--- src/rtl/serial_frame_tx.sv ---
// Serial frame transmitter: start bit (0), DATA_W data bits MSB first, STOP_BITS stop bits (1).
// Every bit lasts BIT_DIV clk cycles; the line idles high.
module serial_frame_tx #(
    parameter int DATA_W    = 5,
    parameter int BIT_DIV   = 500,
    parameter int STOP_BITS = 2
) (
    input  logic              clk,
    input  logic              rst_n,
    input  logic              tx_valid,
    input  logic [DATA_W-1:0] tx_data,
    output logic              tx_ready,
    output logic              tx_busy,
    output logic              tx_done,
    output logic              tx_line
);

    localparam int CW = $clog2(BIT_DIV + 1);
    localparam int BW = $clog2(DATA_W + 1);
    localparam int SW = $clog2(STOP_BITS + 1);

    localparam logic [CW-1:0] CNT_LAST  = CW'(BIT_DIV - 1);
    localparam logic [BW-1:0] BIT_LAST  = BW'(DATA_W - 1);
    localparam logic [SW-1:0] STOP_LAST = SW'(STOP_BITS - 1);

    typedef enum logic [1:0] {
        S_IDLE,
        S_START,
        S_DATA,
        S_STOP
    } state_t;

    state_t            state_q, state_d;
    logic [CW-1:0]     cnt_q, cnt_d;
    logic [BW-1:0]     bit_q, bit_d;
    logic [SW-1:0]     stop_q, stop_d;
    logic [DATA_W-1:0] shift_q, shift_d;
    logic              line_q, line_d;
    logic              done_q, done_d;

    logic              wrap;
    logic [DATA_W-1:0] shift_next;

    assign wrap       = (cnt_q == CNT_LAST);
    assign shift_next = shift_q << 1;

    // line_d is the value for the state being entered, so tx_line stays registered
    always_comb begin
        state_d = state_q;
        cnt_d   = wrap ? '0 : cnt_q + CW'(1);
        bit_d   = bit_q;
        stop_d  = stop_q;
        shift_d = shift_q;
        line_d  = line_q;
        done_d  = 1'b0;

        case (state_q)
            S_IDLE: begin
                cnt_d  = '0;
                line_d = 1'b1;
                if (tx_valid) begin
                    shift_d = tx_data;
                    state_d = S_START;
                    line_d  = 1'b0;
                end
            end
            S_START: begin
                if (wrap) begin
                    state_d = S_DATA;
                    bit_d   = BIT_LAST;
                    line_d  = shift_q[DATA_W-1];
                end
            end
            S_DATA: begin
                if (wrap) begin
                    if (bit_q == '0) begin
                        state_d = S_STOP;
                        stop_d  = '0;
                        line_d  = 1'b1;
                    end else begin
                        shift_d = shift_next;
                        bit_d   = bit_q - BW'(1);
                        line_d  = shift_next[DATA_W-1];
                    end
                end
            end
            S_STOP: begin
                if (wrap) begin
                    if (stop_q == STOP_LAST) begin
                        state_d = S_IDLE;
                        done_d  = 1'b1;
                    end else begin
                        stop_d = stop_q + SW'(1);
                    end
                end
            end
            default: begin
                state_d = S_IDLE;
                line_d  = 1'b1;
            end
        endcase
    end

    always_ff @(posedge clk) begin
        if (!rst_n) begin
            state_q <= S_IDLE;
            cnt_q   <= '0;
            bit_q   <= '0;
            stop_q  <= '0;
            shift_q <= '0;
            line_q  <= 1'b1;
            done_q  <= 1'b0;
        end else begin
            state_q <= state_d;
            cnt_q   <= cnt_d;
            bit_q   <= bit_d;
            stop_q  <= stop_d;
            shift_q <= shift_d;
            line_q  <= line_d;
            done_q  <= done_d;
        end
    end

    assign tx_ready = (state_q == S_IDLE);
    assign tx_busy  = (state_q != S_IDLE);
    assign tx_done  = done_q;
    assign tx_line  = line_q;

endmodule

--- config.mk ---
export PLATFORM = asap7
export DESIGN_NAME = serial_frame_tx
export DESIGN_NICKNAME = d
export VERILOG_FILES = /design/src/rtl/serial_frame_tx.sv
export SDC_FILE = /design/constraint.sdc
export NUM_CORES = 1
export LEC_CHECK = 0
export BUFFER_PORTS_ARGS = -buffer_cell BUFx2_ASAP7_75t_R
export CORE_MARGIN = 2
export CORE_UTILIZATION = 55
export CORNER = BC
export CTS_BUF_LIST = BUFx16f_ASAP7_75t_R
export DETAILED_ROUTE_END_ITERATION = 10
export GPL_TIMING_DRIVEN = 0
export PLACE_DENSITY = 0.76
export SETUP_SLACK_MARGIN = 20.0
export SLEW_MARGIN = 30
export SYNTH_ARGS = -nofsm -noshare
export SYNTH_HDL_FRONTEND = slang
export SYNTH_SLANG_ARGS = --single-unit
--- constraint.sdc ---
# times in ps, capacitances in fF
create_clock -name clk -period 620 [get_ports clk]
set_clock_uncertainty 10 [all_clocks]
set_input_delay 62 -clock clk [delete_from_list [all_inputs] [get_ports clk]]
set_output_delay 62 -clock clk [all_outputs]
set_load 2 [all_outputs]
==> summary.txt, run 1 <==
Run status
  – Outcome: finished clean

Routing
  – M4 wire len: 22 µm
  – DR iter-0 viols: 47
  – Drt pass-1 iters: 2
  – Avg Vias per Cell: 6.42
  – DR top layer: M5
  – Via count: 1240
  – WL/cell: about 1.5 µm
  – Antenna Violating Nets Remaining: 0
  – Final wirelength: approximately 290 µm
  – Remaining DRCs: 0
  – DR WL M3: roughly 130 µm
  – DRT M2 WL: 123 µm

Timing
  – RSZ-0062 raised after global routing: no
  – Fin Setup TNS: 0 ps
  – Final period util: 0.354
  – Final min period: approximately 220 ps
  – Max Freq: ~4.6 GHz
  – Worst Max-Slew Pin Slew: approximately 45 ps
  – Final Slew Violations: 0
  – # setup viols final: 0
  – Final hold vios: 0
  – Rel. slew slack: 0.858
  – Final WS setup: between 400 and 500 ps

Setup path
  – Critical Path AT: 148 ps
  – Max stage delay cell, worst path: DFFHQNx1
  – WS Path Type: reg -> out
  – FF-to-FF End: stop_q[0]
  – RR Startpoint: cnt_q[4]
  – Critical path data required time: 548 ps
  – Most used cell, CP: BUFx2
  – CP Capture Type: output pin
  – CP Launch Type: register
  – Critical path, cell by cell: BUFx2 -> NAND2x1 -> INVx1 -> BUFx2
  – CP Capture Point: tx_ready
  – CP Buf/Inv Count: 3
  – CP max FO: 10
  – Worst path top cell family by delay: buffers and inverters
  – CP peak stage delay: 39 ps
  – Crit path from: state_q[1]
  – Stages on worst setup path: 4
  – R2R setup slack: about 400 ps
  – R2R cell count: 6

Power
  – Sw Ratio: 0.213
  – Comb pwr share: 0.098
  – Peak supply drop: 4.77 mV
  – Tot Pwr: 139 µW
  – Pwr Density: 6770 mW/mm²
  – Reg power frac: 0.426
  – Pint: around 110 µW
  – Psw: 29.7 µW
  – Leak: 0.0124 µW
  – Share of total power in the clock network: 0.476

Logic synthesis
  – Mapped Cells: around 140
  – Ys flop type: DFFHQNx1
  – Area leader, netlist: DFFHQNx1
  – Synthesized flop and latch total: 23
  – Syn avg cell area: about 0.13 µm²
  – Synth area leaders: DFFHQNx1 (38%), AND3x1 (7.9%), NAND2x1 (7.9%), OA211x2 (5.3%), AOI21x1 (3.3%)
  – Async set-reset flop share out of synthesis: 0
  – Yosys warning count: 1
  – Mapped Nets: ~150
  – Post-synth top area share: 0.381
  – Most frequent cells after synthesis: DFFHQNx1 (23), AND3x1 (16), NAND2x1 (16)
  – Library cells used by synthesis: 30
  – Mapped Area: 17.6 µm²
  – Count leader, synth: DFFHQNx1
  – Seq/Total Area, Yosys: 0.381

Clocking
  – Setup Fix Bufs, Post-CTS: 0
  – Longest Clk Path Bufs: 2
  – Number of hold buffers added after cts: 0
  – Clk root buf: BUFx16f
  – TritonCTS clock tree: built
  – Post-CTS resize count: 0
  – Clk sink count: 23
  – Clk Latency, worst-skew pair: 29 ps
  – Clk pin slew, worst setup/hold paths: 9 ps
  – Htree depth: 1
  – Number of CTS-inserted buffers: 3

Global routing
  – Vias in the first global route: between 1000 and 1500
  – Largest net degree at the start of global routing: 14
  – Grt total ovfl: 0
  – All-Layer GR Usage: 0.0407
  – First-pass GRT wire length: 490 µm

Run
  – Max Cap Viol: 0

Placement
  – Pre-CTS WS: 407 ps
  – Post-DP HPWL: 216 µm
  – Cell Area, Placed: 19.6 µm²
  – Port Buffers: 11
  – Placer Congestion: roughly 0.5

Final layout
  – Share of cells above drive strength 1: 0.327
  – Fin util: 0.686
  – NumNets Final: 162
  – Antenna cells: 0
  – Design Area, Final: 20.6 µm²
  – Area Overhead vs Synth: 17.0%

Floorplanning
  – Boundary Pins: 12
  – Die area: 93.3 µm²
  – Core region area: between 30 and 40 µm²
  – Die width: between 9 and 10 µm
  – Cell Rows: 20
  – Starting Density: 0.586
  – Die Ht: 9.66 µm

Min path
  – Hold WC Path Type: reg -> reg
==> cells by family (layout without fill, tap and decap cells) <==
| kind of cell | count (synthesis) | count (layout) | synth area share |
|---|---|---|---|
| simple gates | 65 | 65 | 0.355 |
| compound gates | 27 | 27 | 0.177 |
| xor+xnor | 2 | 2 | 0.0182 |
| fa+ha+maj | 1 | 1 | 0.00745 |
| flops | 23 | 23 | 0.381 |
| buf+inv | 20 | 35 | 0.0613 |
==> cell usage in the layout, fill, tap and decap left out, drive strengths merged, types with 2 or more instances in the layout <==
cell     n
AOI21    5
OR3      7
OA211    8
NOR2     5
OR4      2
AND4     2
AND5     3
OAI21    4
DFFHQN  23
AND2     6
NAND2   16
AND3    18
BUF     20
OR2      2
OA21     3
AO21     4
OR5      2
INV     15
XOR2     2
==> metal layers <==
layer	vias to the layer above	GRT usage
M5	0	0.0154
M3	65	0.0740
M4	10	0.0143
M1	513	-
M6	0	0
M7	-	0
M2	652	0.0946
==> through the flow <==
| stage | std cells | hold slack [ps] |
|---|---|---|
| final | 193 | 32.6 |
| after global routing | 193 | 33.7 |
| after CTS | 193 | 32.5 |
| after detailed placement | 189 | 32.6 |
| after global placement | 189 | 32.4 |
| after floorplan | 138 | 31.1 |
==> registers in the layout, indices dropped and copies added, names as in the netlist <==
signal	cells
bit_q	3
cnt_q	9
shift_q	5
state_q	2
stop_q	2
tx_done	1
tx_line	1
==> how the worst min path moves through the flow <==
| stage | end | cells past startpoint | startpoint | slack (ps) |
|---|---|---|---|---|
| finish | tx_done | 1 | stop_q[1] | 33 |
| floorplan | tx_done | 1 | stop_q[1] | 31 |
| detailed placement | tx_done | 1 | stop_q[1] | 33 |
| global placement | tx_done | 1 | stop_q[1] | 32 |
| CTS | tx_done | 1 | stop_q[1] | 33 |
| global route | tx_done | 1 | stop_q[1] | 34 |
==> final cells by class <==
type	instances	area (µm²)
Buffer	6	0.452
Clock buffer	3	0.962
Clock inverter	1	0.0583
Fill cell	172	9.43
Inverter	14	0.627
Multi-Input combinational cell	95	9.83
Sequential cell	23	6.71
Tap cell	40	1.17
Timing Repair Buffer	11	0.802
==> power by group through the flow <==
stage               Clock [µW]  Sequential [µW]  Combinational, µW
finish                    66.3             59.5               13.6
global route              68.8             59.5               14.3
CTS                       66.7             59.5               13.7
detailed placement           0             60.8               13.7
global placement             0             60.8               13.6
floorplan                    0             60.7               10.5
Note: power is estimated with default switching activity, not from simulation.
==> run 2: changes to the inputs <==
==> constraint.sdc (replaced) <==
# times in ps, capacitances in fF
create_clock -name clk -period 230 [get_ports clk]
set_clock_uncertainty 10 [all_clocks]
set_input_delay 23 -clock clk [delete_from_list [all_inputs] [get_ports clk]]
set_output_delay 23 -clock clk [all_outputs]
set_load 2 [all_outputs]
==> run 2 against run 1 <==
Core utilization grew 0.92 points. Register-to-register slack lost 390 ps. Global-route usage is the same. Die area is the same. Largest power group unchanged.
==> summary.txt, run 2 (same netlist as run 1, synthesis figures left out) <==
Run status
  – Outcome: finished clean

Final layout
  – Area of the multi-input gates: between 9 and 10 µm²
  – Area Overhead vs Synth: 18.5%
  – FF+latch area: 6.72 µm²
  – Antenna cells: 0
  – Top flop regs: cnt_q: 9 flops, shift_q: 5 flops, bit_q: 3 flops
  – Fillers: 167
  – Largest register by flop count: cnt_q
  – NumNets Final: 165
  – Most frequent cells in the layout: DFFHQNx1 (22), BUFx2 (16), NAND2x1 (16), AND3x1 (16), INVx1 (13)
  – Max reg flops: 9
  – Design Area, Final: 20.9 µm²
  – Share of cells above drive strength 1: 0.346
  – Commonest non-fill, non-tap cell in the layout: DFFHQNx1

Timing
  – Final hold vios: 0
  – Worst Max-Slew Pin Slew: 45.4 ps
  – RSZ-0062 raised after global routing: no
  – Final Slew Violations: 0
  – Fin Setup TNS: 0 ps
  – # setup viols final: 0
  – Final period util: 0.891
  – Rel. slew slack: 0.858
  – Final min period: 205 ps
  – Final Hold Slack: 6.58 ps
  – Max Freq: 4.88 GHz

Routing
  – Via count: 1254
  – Remaining DRCs: 0
  – WL/cell: 1.52 µm
  – Avg Vias per Cell: between 6 and 7
  – DR iter-0 viols: 56
  – Drt pass-1 iters: 2
  – Final wirelength: 298 µm
  – Antenna Violating Nets Remaining: 0

Floorplanning
  – Core region area: approximately 30 µm²
  – Die Ht: 9.66 µm
  – Die width: 9.66 µm
  – Die area: 93.3 µm²
  – Cell Rows: 20
  – Starting Density: 0.586
  – Boundary Pins: 12

Setup path
  – CP max FO: 7
  – Critical Path AT: roughly 220 ps
  – WS Path Type: reg -> reg
  – RR Startpoint: cnt_q[5]
  – Crit path from: cnt_q[5]
  – CP Launch Type: register
  – R2R cell count: 6
  – CP Capture Type: register
  – Critical path data required time: ~240 ps

Placement
  – Placer Congestion: roughly 0.5
  – Port Buffers: 11
  – Cell Area, Placed: 19.6 µm²
  – Post-DP HPWL: 216 µm

Clocking
  – TritonCTS clock tree: built
  – Number of hold buffers added after cts: 0
  – Longest Clk Path Bufs: 2
  – Number of CTS-inserted buffers: 3
  – Clk sink count: 23
  – Clk root buf: BUFx16f
  – Clk pin slew, worst setup/hold paths: 9 ps
  – Htree depth: 1
  – Clk Latency, worst-skew pair: 29 ps

Global routing
  – Grt M2 use: 0.0946
  – First-pass GRT wire length: 490 µm
  – GR peak layer: M2
  – Vias in the first global route: about 1100
  – All-Layer GR Usage: 0.0407
  – Largest net degree at the start of global routing: 14
  – M4 Track Usage GR: 0.0143
  – M3 Usage GRT: 0.0740
  – Grt total ovfl: 0

Power
  – Pwr Density: 18000 mW/mm²
  – Leak: 0.0129 µW
  – Peak supply drop: 12.8 mV

Run
  – Max Cap Viol: 0

Min path
  – Hold path depth: 3
  – HP Start: rst_n
  – Hold WC Path Type: in -> reg
==> run 2: report_power, final <==
group / leakage [µW] / total, µW / internal (µW) / switching (µW)
logic: 0.00808 / 36.9 / 17.5 / 19.3
registers: 0.00379 / 160 / 158 / 2.50
clock network: 0.00101 / 179 / 121 / 58.2
total: 0.0129 / 376 / 296 / 80.0
==> run 2: what timing repair did <==
| action | 4_1_cts | 5_1_grt |
|---|---|---|
| setup endpoints to repair | 0 | 2 |
| gates resized for setup | 0 | 1 |
| setup buffers | 0 | 3 |
| endpoints found under the hold margin | 0 | 0 |
==> run 2: final cells by class <==
cell class / count / share of cell area
sequential: 23 / 0.322
timing repair buffer: 14 / 0.0510
inverter: 14 / 0.0300
buffer: 6 / 0.0216
clock buffer: 3 / 0.0461
clock inverter: 1 / 0.00279
multi-input combinational: 95 / 0.471
tap: 40 / 0.0559
==> run 2: worst max-delay path, cell delays in order (launching register included) <==
cell and delay, ps:
DFFHQNx1 46, OR3x2 32, OR5x1 32, BUFx3 19, OR4x1 27, NAND2x1 8
AND3x2 21
==> run 2: stage by stage <==
step | setup WS, ps | total power [µW] | cells | util
2_1_floorplan | 24.4 | 192 | 138 | -
3_3_place_gp | 18.5 | 201 | 189 | 0.652
3_5_place_dp | 16.9 | 201 | 189 | 0.652
4_1_cts | 21.2 | 377 | 193 | 0.686
5_1_grt | 21.1 | 384 | 196 | 0.695
6_report | 25.0 | 376 | 196 | 0.695
==> run 2: final timing paths <==
path                      to  slack [ps]
hold / removal    state_q[0]           7
hold reg to reg      tx_done          32
setup reg to reg   stop_q[0]          25
setup / recovery   stop_q[0]          25
==> run 2: layer usage <==
metal	part of all wire	wire (µm)
M5	0.030	9
M7	0	0
M6	0	0
M2	0.43	127
M4	0.074	22
M3	0.46	138
==> run 3: changes to the inputs <==
--- a/config.mk
+++ b/config.mk
@@ -11,7 +11,7 @@
 export CORNER = BC
 export CTS_BUF_LIST = BUFx16f_ASAP7_75t_R
 export DETAILED_ROUTE_END_ITERATION = 10
-export GPL_TIMING_DRIVEN = 0
+export GPL_TIMING_DRIVEN = 1
 export PLACE_DENSITY = 0.76
 export SETUP_SLACK_MARGIN = 20.0
 export SLEW_MARGIN = 30
==> run 3 against run 2 <==
First-iteration DRC count is 11% lower. Routed wire length grew 0.67%. Final cell count fell by 2.0%. Critical path type unchanged.
==> summary.txt, run 3 (same netlist as run 1, synthesis figures left out) <==
Timing
  – Worst Max-Slew Pin Slew: 45.7 ps
  – Fin Setup TNS: 0 ps
  – # setup viols final: 0
  – Final Slew Violations: 0
  – Final Hold Slack: 9.17 ps
  – RSZ-0062 raised after global routing: no
  – Final period util: 0.859
  – Final hold vios: 0
  – Max Freq: 5.06 GHz
  – Rel. slew slack: 0.857
  – Final min period: a little under 200 ps

Global routing
  – First-pass GRT wire length: between 500 and 600 µm
  – Vias in the first global route: about 1200
  – Largest net degree at the start of global routing: 16
  – Grt total ovfl: 0
  – All-Layer GR Usage: 0.0420

Setup path
  – CP max FO: 5
  – R2R setup slack: 33 ps
  – Max stage delay cell, worst path: DFFHQNx1
  – Critical path data required time: 249 ps
  – RR Startpoint: cnt_q[4]
  – Critical Path AT: 216 ps
  – FF-to-FF End: state_q[1]
  – R2R cell count: 5
  – Most used cell, CP: OR5x1
  – WS Path Type: reg -> reg
  – CP Launch Type: register
  – CP Capture Type: register
  – Worst path top cell family by delay: simple AND/OR/NAND/NOR gates
  – CP peak stage delay: 49 ps
  – Critical path, cell by cell: OR3x2 -> OR5x1 -> BUFx3 -> OR5x1 -> AND3x1
  – CP Buf/Inv Count: 1

Placement
  – Placer Congestion: 0.479
  – Port Buffers: 11
  – Post-DP HPWL: 221 µm
  – Inst Count DP: 188
  – Cell Area, Placed: 19.6 µm²

Min path
  – HP Start: rst_n
  – Hold worst-path end: state_q[1]
  – Hold WC Path Type: in -> reg
  – Hold path depth: 2

Power
  – Pwr Density: 20000 mW/mm²
  – Leak: 0.0128 µW
  – Peak supply drop: 14.5 mV

Floorplanning
  – Die area: between 90 and 100 µm²
  – Boundary Pins: 12
  – Die width: about 9.7 µm
  – Core region area: between 30 and 40 µm²
  – Die Ht: 9.66 µm
  – Starting Density: 0.586
  – Cell Rows: 20

Final layout
  – Fillers: 154
  – NumNets Final: between 150 and 200
  – Share of cells above drive strength 1: 0.322
  – Finished Layout Cells: 192
  – Design Area, Final: 20.8 µm²
  – Top flop regs: cnt_q: 9 flops, shift_q: 5 flops, bit_q: 3 flops
  – Area Overhead vs Synth: 18.4%
  – Most frequent cells in the layout: DFFHQNx1 (23), NAND2x1 (16), AND3x1 (16), INVx1 (13), BUFx2 (11)
  – Antenna cells: 0
  – Largest register by flop count: cnt_q
  – Commonest non-fill, non-tap cell in the layout: DFFHQNx1
  – Max reg flops: 9

Clocking
  – Clk Latency, worst-skew pair: 31 ps
  – Clk pin slew, worst setup/hold paths: 13 ps
  – Clk root buf: BUFx16f
  – Number of CTS-inserted buffers: 3
  – Longest Clk Path Bufs: 2
  – Clk sink count: 23
  – Setup Fix Bufs, Post-CTS: 0
  – TritonCTS clock tree: built
  – Htree depth: 1
  – Number of hold buffers added after cts: 0
  – Post-CTS resize count: 0

Routing
  – Avg Vias per Cell: 6.40
  – DR iter-0 viols: 50
  – WL/cell: 1.56 µm
  – Drt pass-1 iters: 2
  – M4 wire len: 15 µm
  – DRT M2 WL: approximately 120 µm
  – Via count: ~1200
  – Antenna Violating Nets Remaining: 0
  – Remaining DRCs: 0
  – Final wirelength: 300 µm
  – DR WL M3: about 160 µm

Run status
  – Outcome: finished clean

Run
  – Max Cap Viol: 0
==> run 3: cell types whose count changed in the layout (fill, tap and decap cells not counted) <==
cell | previous run | this run
BUFx2 | 16 | 11
BUFx16f | 3 | 4
BUFx3 | 4 | 5
DFFHQNx1 | 22 | 23
DFFHQNx2 | 1 | 0
INVx2 | 2 | 1
==> run 3: how the worst max path moves through the flow <==
stage	from	end	slack (ps)	cells after the start
floorplan	cnt_q[4]	stop_q[0]	24	6
global placement	cnt_q[4]	state_q[1]	33	5
detailed placement	cnt_q[4]	state_q[1]	31	5
CTS	cnt_q[4]	state_q[1]	32	5
global route	cnt_q[4]	state_q[1]	27	5
finish	cnt_q[4]	state_q[1]	33	5
==> run 3: cell type report <==
class / count / area [µm²] / area share
Multi-Input combinational cell: 95 / 9.83 / 0.471
Clock buffer: 4 / 1.28 / 0.0615
Tap cell: 40 / 1.17 / 0.0559
Timing Repair Buffer: 16 / 1.24 / 0.0594
Inverter: 14 / 0.627 / 0.0301
Sequential cell: 23 / 6.71 / 0.322
==> run 3: through the flow <==
stage          total power, µW  worst slack [ps]   util
6_report                   416              32.5  0.694
2_1_floorplan              192              24.4      -
4_1_cts                    418              32.0  0.694
3_3_place_gp               200              33.4  0.651
3_5_place_dp               200              30.6  0.651
5_1_grt                    424              26.8  0.694
==> run 3: routing by layer <==
layer	global-route usage	vias up	part of all wire
M1	-	511	-
M2	0.0850	668	0.40
M3	0.0882	43	0.52
M4	0.0170	7	0.050
M5	0.0127	0	0.023
M6	0	0	0
M7	0	-	0
==> run 3: power breakdown <==
group / leakage, µW / total [µW] / internal, µW / switching, µW
Sequential: 0.00375 / 161 / 157 / 3.33
Clock: 0.00130 / 220 / 158 / 61.6
Combinational: 0.00779 / 35.6 / 17.2 / 18.4
Total: 0.0128 / 416 / 333 / 83.4
==> run 3: worst reg2reg max path, stage delays in order, from the launching register on <==
cell and delay, ps:
DFFHQNx1 49, OR3x2 33, OR5x1 37, BUFx3 20
OR5x1 33, AND3x1 13
